===== src/rtl/ram_pkg.sv =====
// ram_pkg
//   Shared definitions for the FSB-side DRAM controller refresh logic.
//   - refState_t : encoding of the refresh scheduler state machine
//   - *_DEF      : default timing constants (CLK_FSB = 25 MHz)
//   - cntWidth() : bit width needed to hold a count of 0..maxVal
package ram_pkg;

  typedef enum logic [1:0] {
    REF_IDLE   = 2'd0,
    REF_PEND   = 2'd1,
    REF_URGENT = 2'd2
  } refState_t;

  // 384 cycles at 25 MHz is one refresh every 15.36 us
  localparam int REF_PERIOD_DEF   = 384;
  localparam int URGENT_LEVEL_DEF = 2;
  localparam int URGENT_AGE_DEF   = 96;
  localparam int MAX_PENDING_DEF  = 4;

  // Never returns less than one bit, so degenerate parameters still elaborate
  function automatic int cntWidth(input int maxVal);
    return (maxVal < 2) ? 1 : $clog2(maxVal + 1);
  endfunction

endpackage


===== src/rtl/ref_tick_gen.sv =====
// ref_tick_gen
//   Enable-gated modulo-REF_PERIOD counter producing the refresh tick.
//   Ports:
//     CLK_FSB : FSB clock, rising edge
//     nRES    : asynchronous active-low reset
//     RefEn   : count enable; while low the counter freezes and no tick fires
//     tick    : high for the whole cycle in which the counter sits at REF_PERIOD-1
module ref_tick_gen
  import ram_pkg::*;
#(
  parameter int REF_PERIOD = REF_PERIOD_DEF
) (
  input  logic CLK_FSB,
  input  logic nRES,
  input  logic RefEn,
  output logic tick
);

  localparam int CNT_W = cntWidth(REF_PERIOD - 1);
  localparam logic [CNT_W-1:0] LAST = CNT_W'(REF_PERIOD - 1);

  logic [CNT_W-1:0] tickCnt;

  // Free-running period counter. Holding (rather than clearing) while disabled
  // means a pause during DRAM init does not restart the refresh interval.
  always_ff @(posedge CLK_FSB or negedge nRES) begin
    if (!nRES) begin
      tickCnt <= '0;
    end else if (RefEn) begin
      tickCnt <= (tickCnt == LAST) ? '0 : tickCnt + 1'b1;
    end
  end

  assign tick = RefEn && (tickCnt == LAST);

endmodule


===== src/rtl/ram_refresh_sched.sv =====
// ram_refresh_sched
//   Refresh scheduler for the FSB-side DRAM controller. Counts owed refreshes,
//   ages the oldest one and raises RefReq / RefUrgent for the RAM sequencer
//   and the FSB cycle gate.
//   Ports:
//     CLK_FSB     : FSB clock, rising edge
//     nRES        : asynchronous active-low reset
//     RefEn       : tick generation enable (low during DRAM init)
//     RefAck      : one-cycle pulse, one refresh performed
//     RefReq      : at least one refresh owed
//     RefUrgent   : refresh overdue, FSB must hold off new cycles
//     RefOverflow : sticky, a tick arrived while pending was saturated
//     PendingCnt  : current owed-refresh count
//   Optional (macro REF_STATS_EN):
//     StatClr     : synchronous clear of UrgentCnt, wins over an increment
//     UrgentCnt   : saturating count of entries into URGENT
module ram_refresh_sched
  import ram_pkg::*;
#(
  parameter int REF_PERIOD   = REF_PERIOD_DEF,
  parameter int URGENT_LEVEL = URGENT_LEVEL_DEF,
  parameter int URGENT_AGE   = URGENT_AGE_DEF,
  parameter int MAX_PENDING  = MAX_PENDING_DEF
) (
  input  logic        CLK_FSB,
  input  logic        nRES,
  input  logic        RefEn,
  input  logic        RefAck,
`ifdef REF_STATS_EN
  input  logic        StatClr,
  output logic [15:0] UrgentCnt,
`endif
  output logic        RefReq,
  output logic        RefUrgent,
  output logic        RefOverflow,
  output logic [2:0]  PendingCnt
);

  localparam int AGE_W = cntWidth(URGENT_AGE);
  localparam logic [AGE_W-1:0] AGE_MAX   = AGE_W'(URGENT_AGE);
  localparam logic [2:0]       PEND_MAX  = 3'(MAX_PENDING);
  localparam logic [2:0]       PEND_URG  = 3'(URGENT_LEVEL);

  logic             tick;
  logic [2:0]       pending, pendingNext;
  logic [AGE_W-1:0] age, ageNext;
  logic             overflowSet;
  logic             ackTaken;
  logic             overflow;
  refState_t        state, stateNext;

  ref_tick_gen #(
    .REF_PERIOD(REF_PERIOD)
  ) uTickGen (
    .CLK_FSB(CLK_FSB),
    .nRES   (nRES),
    .RefEn  (RefEn),
    .tick   (tick)
  );

  // Pending and age next-state. A tick and an ack in the same cycle cancel,
  // so a saturated counter does not flag overflow in that case. Any accepted
  // ack services the oldest request, which is why it also restarts the age.
  always_comb begin
    pendingNext = pending;
    overflowSet = 1'b0;
    ackTaken    = RefAck && (pending != 3'd0);
    if (tick && !RefAck) begin
      if (pending == PEND_MAX) overflowSet = 1'b1;
      else                     pendingNext = pending + 3'd1;
    end else if (RefAck && !tick && (pending != 3'd0)) begin
      pendingNext = pending - 3'd1;
    end

    if ((pending == 3'd0) || ackTaken) ageNext = '0;
    else if (age < AGE_MAX)            ageNext = age + 1'b1;
    else                               ageNext = age;
  end

  // Counter registers; overflow is sticky until reset
  always_ff @(posedge CLK_FSB or negedge nRES) begin
    if (!nRES) begin
      pending  <= '0;
      age      <= '0;
      overflow <= 1'b0;
    end else begin
      pending  <= pendingNext;
      age      <= ageNext;
      if (overflowSet) overflow <= 1'b1;
    end
  end

  // State register
  always_ff @(posedge CLK_FSB or negedge nRES) begin
    if (!nRES) state <= REF_IDLE;
    else       state <= stateNext;
  end

  // Next state is decoded from the next pending/age values so that the
  // registered outputs move on the same edge as the counters.
  always_comb begin
    stateNext = REF_PEND;
    if (pendingNext == 3'd0)
      stateNext = REF_IDLE;
    else if ((pendingNext >= PEND_URG) || (ageNext >= AGE_MAX))
      stateNext = REF_URGENT;
  end

  // Moore outputs straight from the state register
  always_comb begin
    RefReq    = 1'b0;
    RefUrgent = 1'b0;
    case (state)
      REF_PEND: RefReq = 1'b1;
      REF_URGENT: begin
        RefReq    = 1'b1;
        RefUrgent = 1'b1;
      end
      default: ;
    endcase
  end

  assign PendingCnt  = pending;
  assign RefOverflow = overflow;

`ifdef REF_STATS_EN
  // Counts fresh entries into URGENT; staying urgent does not count again
  always_ff @(posedge CLK_FSB or negedge nRES) begin
    if (!nRES)
      UrgentCnt <= '0;
    else if (StatClr)
      UrgentCnt <= '0;
    else if ((stateNext == REF_URGENT) && (state != REF_URGENT) && (UrgentCnt != 16'hFFFF))
      UrgentCnt <= UrgentCnt + 16'd1;
  end
`endif

endmodule

===== config.mk =====
export PLATFORM = ihp-sg13g2
export DESIGN_NAME = ram_refresh_sched
export DESIGN_NICKNAME = d
export VERILOG_FILES = /design/src/rtl/ram_pkg.sv /design/src/rtl/ref_tick_gen.sv /design/src/rtl/ram_refresh_sched.sv
export SDC_FILE = /design/constraint.sdc
export NUM_CORES = 1
export LEC_CHECK = 0
export BUFFER_PORTS_ARGS = -buffer_cell sg13g2_buf_2
export CAP_MARGIN = 40
export CORE_AREA = 18 18 81 84
export DETAILED_ROUTE_END_ITERATION = 10
export DIE_AREA = 0 0 99 102
export GPL_ROUTABILITY_DRIVEN = 0
export PLACE_DENSITY = 0.82
export SETUP_SLACK_MARGIN = 0.05
export SLEW_MARGIN = 30
export SYNTH_ARGS = -nofsm -noshare
export SYNTH_HDL_FRONTEND = slang
export SYNTH_SLANG_ARGS = --single-unit

===== constraint.sdc =====
create_clock -name CLK_FSB -period 1.6 [get_ports CLK_FSB]
set_clock_uncertainty 0.1 [all_clocks]
set_input_delay 0.16 -clock CLK_FSB [delete_from_list [all_inputs] [get_ports CLK_FSB]]
set_output_delay 0.16 -clock CLK_FSB [all_outputs]
set_load 0.02 [all_outputs]

Word level (Yosys, flattened, before mapping)
Cells that the tools add are included.
{"block": "totals", "ff_bits": 22, "latchBits": 0, "ram_bits": 0, "rom_bits": 0, "output_inout_bits": 6, "elab_cells": 41, "n_memories": 0}
{"block": "op_classes", "add_sub_neg": 4, "n_mul": 0, "n_div": 0, "order_cmp": 3, "n_eq_ne": 4, "shifts": 0, "mux": 12, "bitwise": 0, "reduce_logical": 13}
{"cell": "two-way mux 7 bit", "count": 2}
{"cell": "adder 9 x 1 -> 9 bit, second input constant", "count": 1}
{"cell": "equality test 9 bit, second input constant", "count": 1}
{"cell": "two-way mux 3 bit", "count": 3}
{"cell": "two-way mux 9 bit", "count": 1}
{"cell": "adder 7 x 1 -> 7 bit, second input constant", "count": 1}
{"cell": "greater-or-equal comparator 7 bit, second input constant", "count": 1}
{"cell": "less-than comparator 7 bit, second input constant", "count": 1}
{"cell": "zero test 3 bit", "count": 2}
{"cell": "logical AND 1 bit", "count": 5}
{"cell": "two-way mux 1 bit", "count": 4}
{"cell": "two-way mux 2 bit", "count": 2}
{"cell": "adder 3 x 1 -> 3 bit, second input constant", "count": 1}
{"cell": "equality test 3 bit, second input constant", "count": 1}
{"cell": "greater-or-equal comparator 3 x 2 -> 1 bit, second input constant", "count": 1}
{"cell": "nonzero test 3 bit", "count": 1}
{"cell": "subtractor 3 x 1 -> 3 bit, second input constant", "count": 1}
{"cell": "equality test 2 x 1 -> 1 bit, second input constant", "count": 1}
{"cell": "equality test 2 bit, second input constant", "count": 1}
{"cell": "zero test 1 bit", "count": 2}
{"cell": "logical OR 1 bit", "count": 2}
{"cell": "OR reduction 2 bit", "count": 1}

Depth between registers and ports, before layout
Gate-level depths: netlist of run 1.
{"block": "depth", "word_depth": 11, "mapped_depth": 5}

Modules after synthesis
From an unflattened synthesis of run 1, not the netlist that was laid out.
{"block": "unflattened", "cells_unflattened": 104, "area_unflattened_um2": 1970.4}
{"module": "ram_refresh_sched", "n_inst": 1, "cells_per_inst": 74, "area_per_inst_um2": 1275.4, "seq_area_each_um2": 636.9}
{"module": "ref_tick_gen", "n_inst": 1, "cells_per_inst": 30, "area_per_inst_um2": 694.9, "seq_area_each_um2": 440.9}

Worst setup path before layout of run 1
No wires, ideal clock.
{"block": "synth_path", "path_kind": "register to register", "startpoint": "register uTickGen.tickCnt[0]", "endpoint": "register pending[1] (netlist: PendingCnt[1])", "arrival_ps": 958, "setup_slack_ps": 410, "path_stages_with_launch": 6, "synth_period_minus_slack_ps": 1190, "path_cell_list": "dfrbpq_1 > nand4_1 > nor3_2 > buf_8 > a21o_2 > nand4_1"}
{"block": "synth_via", "elab_chain_len": 7}
{"element": "from (decl)", "line_no": "ref_tick_gen.sv:22", "source": "logic [CNT_W-1:0] tickCnt;"}
{"element": "from (signal assigned)", "line_no": "ref_tick_gen.sv:30", "source": "tickCnt <= (tickCnt == LAST) ? '0 : tickCnt + 1'b1;"}
{"element": "equality test 9 bit *", "line_no": "ref_tick_gen.sv:34", "source": "assign tick = RefEn && (tickCnt == LAST);"}
{"element": "logical AND 1 bit *", "line_no": "ref_tick_gen.sv:34"}
{"element": "zero test 1 bit", "line_no": "ram_refresh_sched.sv:71", "source": "end else if (RefAck && !tick && (pending != 3'd0)) begin"}
{"element": "logical AND 1 bit (2 in series)", "line_no": "ram_refresh_sched.sv:71"}
{"element": "two-way mux 3 bit", "line_no": "ram_refresh_sched.sv:71"}
{"element": "two-way mux 3 bit *", "line_no": "ram_refresh_sched.sv:68", "source": "if (tick && !RefAck) begin"}
{"element": "named net pendingNext[1]", "line_no": "ram_refresh_sched.sv:45", "source": "logic [2:0] pending, pendingNext;"}
{"element": "to (signal assigned)", "line_no": "ram_refresh_sched.sv:87", "source": "pending <= pendingNext;"}
{"element": "to (decl)", "line_no": "ram_refresh_sched.sv:45"}
The timed path passes the listed nets; every way through them passes the cells marked *.
A chain may end at the register's enable or synchronous reset.

Worst setup path in the final report of run 1
{"block": "layout_path", "startpoint": "register uTickGen.tickCnt[2]", "endpoint": "register pending[1] (netlist: PendingCnt[1])"}
Same word-level chain as after synthesis.

==> impl_metrics.toml, run 1 <==
[timing]
fin_crit_ns = 1.43
drv_fanout = 0
timing.hold.ws_ns = 0.0552
final-setup-viol-count = 0
slew_viol_final = 0
final.period_utilization_pct = 89.1
rsz0062_at_grt = "false"
clock.fmax_ghz = 0.701
final-hold-violation-count = 0
tns_ns = 0
maxSlewHeadroom_pct = 89.3
tightest_slew_ns = 0.269
setup_slack_ns = 0.174

[die]
initial_utilization_pct = 53.2
coreArea_um2 = 4010
die_y_um = 102
pin_count = 10
fp.dieW_um = 99
die_area_um2 = 10100
rows = 17
taps = 0

[clock_tree]
clock_latency_ns = 0.20
cts_tree = "done"
numCtsBuffers = 5
cts_root_buf = "buf_2"
htree_levels = 2
clock_path_buffers = 2
clkTransAtPathRegs_ns = 0.06
clock_sinks = 22

[grt]
grt_first_pass_wirelength_um = 5200
antenna_found_initial = 0
grt_max_degree = 9
grt_pass1_vias = 906
groute.usage.overall_pct = 4.81
grt_overflow = 0

[finish]
fill_cells = 225
drive_above_1_share_pct = 14.1
nets = 146
syn_to_final_growth_pct = 6.46
antenna_cells = 0

[yosys]
synth_area_leaders = "dfrbpq_1 (51%), xnor2_1 (5.4%), nand3_1 (4.7%), nor2_1 (4.4%), xor2_1 (3.4%)"
syn_area_um2 = 2130
syn_avg_cell_area_um2 = 17.3
synth_cells = 123
synth_top_area_share_pct = 50.5
syn-num-nets = 127
yosys_warnings = 1
yosys.area.top_type = "dfrbpq_1"
yosysSeqAreaShare_pct = 50.5
ys_ff_latch = 22
yosysUniqueCellTypes = 29

[drt]
post_drt_wl_per_cell_um = 21.3
routed_wl_um = 3020
vias = 894
drtIter0Drc = 84
metal2_length_um = 1790
ant_nets = 0
metal3WireLength_um = 1160
metal4WireLength_um = 63
dr.pass1.iters = 4
drcViolationCount = 0
top_layer = "Metal4"
avgViaCountPerCell = 6.30

[worst_setup_path]
cp_max_fo = 8
cp_top_family = "simple AND/OR/NAND/NOR gates"
slowest_delay_ns = 0.29
end_kind = "flop"
worst_setup_path_start_kind = "flop"
cpMaxStageDelayCell = "nor3_2"
worstPathArrival_ns = 1.41
required_ns = 1.58
cp_common_cell = "nand4_1"
crit_type = "flop to flop"
crit_chain = "nand4_1, nor3_2, buf_2, buf_1, nand3_1, nand4_1"
path_buf_inv = 2

[status]
status = "finished, final reports clean"

[pwr]
ir_worst_vdd_v = 0.00408
power_density_nw_per_um2 = 508
p_leak_uw = 0.118
fin_total_pwr_uw = 1150

[place]
io_buffer_count = 9
dp_hpwl_um = 2300
dp_slack_ns = 0.187

[run]
cap_viol_max_count = 0

[hold_path]
min_path_type = "primary input to flop"
-- per-layer routing --
| metal | global-route usage, % | vias up |
|---|---|---|
| Metal1 | - | 474 |
| Metal2 | 13.3 | 404 |
| Metal3 | 6.65 | 16 |
| Metal4 | 0 | 0 |
| Metal5 | 0 | - |
-- cell usage in the layout (no fill, tap or decap), drive strengths merged --
cell type	instances
or3	3
o21ai	6
nor3	2
inv	8
a21o	2
buf	21
xnor2	8
nand3b	2
dfrbpq	22
nor2b	3
mux2	4
xor2	5
a22oi	1
dlygate4sd3	1
nand2b	3
nand3	11
a221oi	2
or2	2
and3	1
a21oi	5
nand4	4
nor4	1
and2	6
nand2	6
nor2	13
-- sequential cells by signal (all words and copies together), names as in the netlist --
signal            count
uTickGen.tickCnt      9
age                   7
PendingCnt            3
state                 2
RefOverflow           1
-- path summary, 6_finish.rpt --
check,slack [ns],from,to,depth (start not counted)
max,0.17,uTickGen.tickCnt[2]$_DFFE_PN0P_,PendingCnt[1]$_DFF_PN0_,6
min,0.06,RefAck,PendingCnt[2]$_DFF_PN0_,2
max reg2reg,0.17,uTickGen.tickCnt[2]$_DFFE_PN0P_,PendingCnt[1]$_DFF_PN0_,6
min reg2reg,0.19,uTickGen.tickCnt[5]$_DFFE_PN0P_,uTickGen.tickCnt[5]$_DFFE_PN0P_,1
max in group asynchronous,1.01,nRES,age[0]$_DFF_PN0_,2
min in group asynchronous,0.10,nRES,age[1]$_DFF_PN0_,1
-- Yosys cell counts --
| master | n |
|---|---|
| a21oi_1 | 5 |
| or3_2 | 1 |
| nor4_1 | 1 |
| inv_1 | 6 |
| o21ai_1 | 6 |
| nor2b_1 | 3 |
| buf_1 | 3 |
| or2_1 | 2 |
| or3_1 | 2 |
| nor3_2 | 1 |
| and3_1 | 1 |
| nor2_1 | 13 |
| a221oi_1 | 2 |
| xor2_1 | 5 |
| a21o_1 | 1 |
| dfrbpq_1 | 22 |
| buf_8 | 2 |
| nand3b_1 | 2 |
| nand4_1 | 4 |
| nand3_1 | 11 |
| and2_1 | 6 |
| nor3_1 | 1 |
| a21o_2 | 1 |
| mux2_2 | 2 |
| nand2_1 | 6 |
| mux2_1 | 2 |
| nand2b_1 | 3 |
| xnor2_1 | 8 |
| a22oi_1 | 1 |
-- layout make-up --
class | count | area (um^2) | share of cell area, %
Sequential cell | 22 | 1080 | 47.4
Clock inverter | 2 | 10.9 | 0.479
Inverter | 6 | 32.7 | 1.44
Clock buffer | 5 | 45.4 | 2.00
Multi-Input combinational cell | 90 | 954 | 42.0
Timing Repair Buffer | 17 | 151 | 6.63
-- per-stage QoR --
step	area [um^2]	instances	util (%)
floorplan	2130	123	-
global placement	2200	134	54.8
detailed placement	2200	134	54.8
CTS	2260	141	56.2
global route	2270	142	56.7
finish	2270	142	56.7
-- power breakdown --
group          internal [uW]  switching, uW  total [uW]
Clock                   66.0            109         175
Combinational           47.5           39.0        86.5
Sequential               846           45.5         891
-- worst register-to-register path: cells and delay by family, from the launching register on --
kind | cells | stage delay (ns)
and+or+nand+nor | 4 | 0.69
buffers and inverters | 2 | 0.28
DFF | 1 | 0.23
-- repair_timing --
| item | CTS | global route |
|---|---|---|
| setup buffers | 0 | 0 |
| hold endpoints to repair | 0 | 1 |
| hold buffers | 0 | 1 |
| resized for setup | 0 | 0 |
-- logic make-up (layout without fill, tap and decap cells) --
| family | after synthesis | after routing | synth area share, % |
|---|---|---|---|
| AOI/OAI and AO/OA | 16 | 16 | 7.82 |
| DFF | 22 | 22 | 50.5 |
| xor gates and xnor gates | 13 | 13 | 8.84 |
| muxes | 4 | 4 | 3.57 |
| and+or+nand+nor | 57 | 57 | 24.5 |
| buffers and inverters | 11 | 30 | 4.76 |
Note: power is estimated with default switching activity, not from simulation.
==> inputs of run 2 (changes only) <==
==> constraint.sdc (replaced) <==
create_clock -name CLK_FSB -period 1.85 [get_ports CLK_FSB]
set_clock_uncertainty 0.1 [all_clocks]
set_input_delay 0.185 -clock CLK_FSB [delete_from_list [all_inputs] [get_ports CLK_FSB]]
set_output_delay 0.185 -clock CLK_FSB [all_outputs]
set_load 0.02 [all_outputs]
==> run 2 against run 1 <==
Global-route usage is 0.18 points lower; worst hold slack lost 0.011 ns; count of clock-buffer cells in the layout unchanged; via count shrank 1.2%; clock power shrank 10%; routed wire length is 0.70% lower; first-iteration DRC count down 30%; sequential share of layout area is 0.23 points lower; non-clock buffer count is 3 higher; largest cell class unchanged.
==> impl_metrics.toml, run 2 (synthesis gave the netlist of run 1 again) <==
[die]
rows = 17
pin_count = 10
coreArea_um2 = 4010
die_y_um = 102
die_area_um2 = 10100
fp.dieW_um = 99
initial_utilization_pct = 53.2
taps = 0

[finish]
final_common_cell = "dfrbpq_1"
antenna_cells = 0
largest_register = "uTickGen.tickCnt"
nets = 149
fill_cells = 225
largest_reg_flops = 9
drive_above_1_share_pct = 13.1
syn_to_final_growth_pct = 6.97
utilization_pct = 56.9
final_cell_mix = "dfrbpq_1 (22), buf_2 (14), nor2_1 (13), nand3_1 (11), buf_1 (11)"

[clock_tree]
clock_latency_ns = 0.20
ctsResizeCount = 0
clock_path_buffers = 2
cts_root_buf = "buf_2"
numCtsBuffers = 5
cts_tree = "done"
clkTransAtPathRegs_ns = 0.06
clock_sinks = 22
htree_levels = 2
ctsHoldBuffers = 0
post-cts-setup-buffer-count = 0

[worst_setup_path]
slowest_delay_ns = 0.23
cpMaxStageDelayCell = "dfrbpq_1"
cp_common_cell = "buf_1"
end_kind = "flop"
worst_setup_path_start_kind = "flop"
crit_type = "flop to flop"
crit_chain = "nand4_1, nor3_2, buf_1, buf_1, nor2_1, a221oi_1"
worstPathArrival_ns = 1.35
cp_max_fo = 8
required_ns = 1.80

[drt]
avgViaCountPerCell = 6.09
vias = 883
metal2_length_um = 1710
post_drt_wl_per_cell_um = 20.7
drcViolationCount = 0
metal4WireLength_um = 76
metal3WireLength_um = 1210
routed_wl_um = 3000
ant_nets = 0
drtIter0Drc = 59
dr.pass1.iters = 4

[timing]
maxSlewHeadroom_pct = 91.4
final-setup-viol-count = 0
clock.fmax_ghz = 0.719
setup_slack_ns = 0.458
tightest_slew_ns = 0.215
rsz0062_at_grt = "false"
final-hold-violation-count = 0
drv_fanout = 0
fin_crit_ns = 1.39
slew_viol_final = 0
final.period_utilization_pct = 75.2
tns_ns = 0

[place]
dp_hpwl_um = 2320
dp_slack_ns = 0.431
io_buffer_count = 9

[grt]
antenna_found_initial = 0
grt_pass1_vias = 883
grt_max_degree = 9
grt_overflow = 0
groute.usage.overall_pct = 4.63
grt_first_pass_wirelength_um = 5160

[hold_path]
min_path_type = "primary input to flop"

[status]
status = "finished, final reports clean"

[pwr]
power_density_nw_per_um2 = 438
fin_total_pwr_uw = 1000
p_leak_uw = 0.117
ir_worst_vdd_v = 0.00275

[run]
cap_viol_max_count = 0
-- run 2: changes by cell type in the layout (fill, tap and decap cells not counted) --
cell           previous run  this run
buf_1                     6        11
buf_2                    15        14
dlygate4sd3_1             1         0
-- run 2: layout make-up --
cell class / count / area (um^2) / share of cell area [%]
clock buffer: 5 / 45.4 / 1.99
clock inverter: 2 / 10.9 / 0.477
inverter: 6 / 32.7 / 1.43
multi-input combinational: 90 / 954 / 41.8
sequential: 22 / 1080 / 47.2
timing repair buffer: 20 / 161 / 7.07
-- run 2: per-stage QoR --
| stage | area [um^2] | hold WS [ns] | instances |
|---|---|---|---|
| global route | 2280 | 0.0258 | 145 |
| floorplan | 2130 | 0.158 | 123 |
| detailed placement | 2230 | 0.175 | 138 |
| CTS | 2280 | 0.0333 | 145 |
| global placement | 2230 | 0.174 | 138 |
| finish | 2280 | 0.0441 | 145 |
-- run 2: power by group --
part	total, uW	internal (uW)	switching, uW
combinational	71.5	40.2	31.3
sequential	771	731	40.6
clock	157	57.3	99.5
-- run 2: final timing paths --
check                                           startpoint                         endpoint  slack [ns]  depth (start not counted)
hold reg to reg            uTickGen.tickCnt[5]$_DFFE_PN0P_  uTickGen.tickCnt[5]$_DFFE_PN0P_        0.19                          1
hold / removal                                       RefEn  uTickGen.tickCnt[0]$_DFFE_PN0P_        0.04                          2
max in group asynchronous                             nRES               state[0]$_DFF_PN0_        1.25                          2
min in group asynchronous                             nRES          RefOverflow$_DFFE_PN0P_        0.11                          1
setup / recovery           uTickGen.tickCnt[0]$_DFFE_PN0P_               state[1]$_DFF_PN0_        0.46                          6
setup reg to reg           uTickGen.tickCnt[0]$_DFFE_PN0P_               state[1]$_DFF_PN0_        0.46                          6
-- run 2: per-layer routing --
| metal | GRT usage (%) | part of all wire [%] |
|---|---|---|
| Metal5 | 0 | 0 |
| Metal2 | 12.4 | 57 |
| Metal3 | 6.69 | 40 |
| Metal4 | 0.0470 | 2.5 |
-- run 2: critical path, delay by kind of cell, from the launching register on --
| kind | cells | cell delay [ns] |
|---|---|---|
| flops | 1 | 0.23 |
| compound gates | 1 | 0.14 |
| simple gates | 3 | 0.44 |
| buf+inv | 2 | 0.33 |
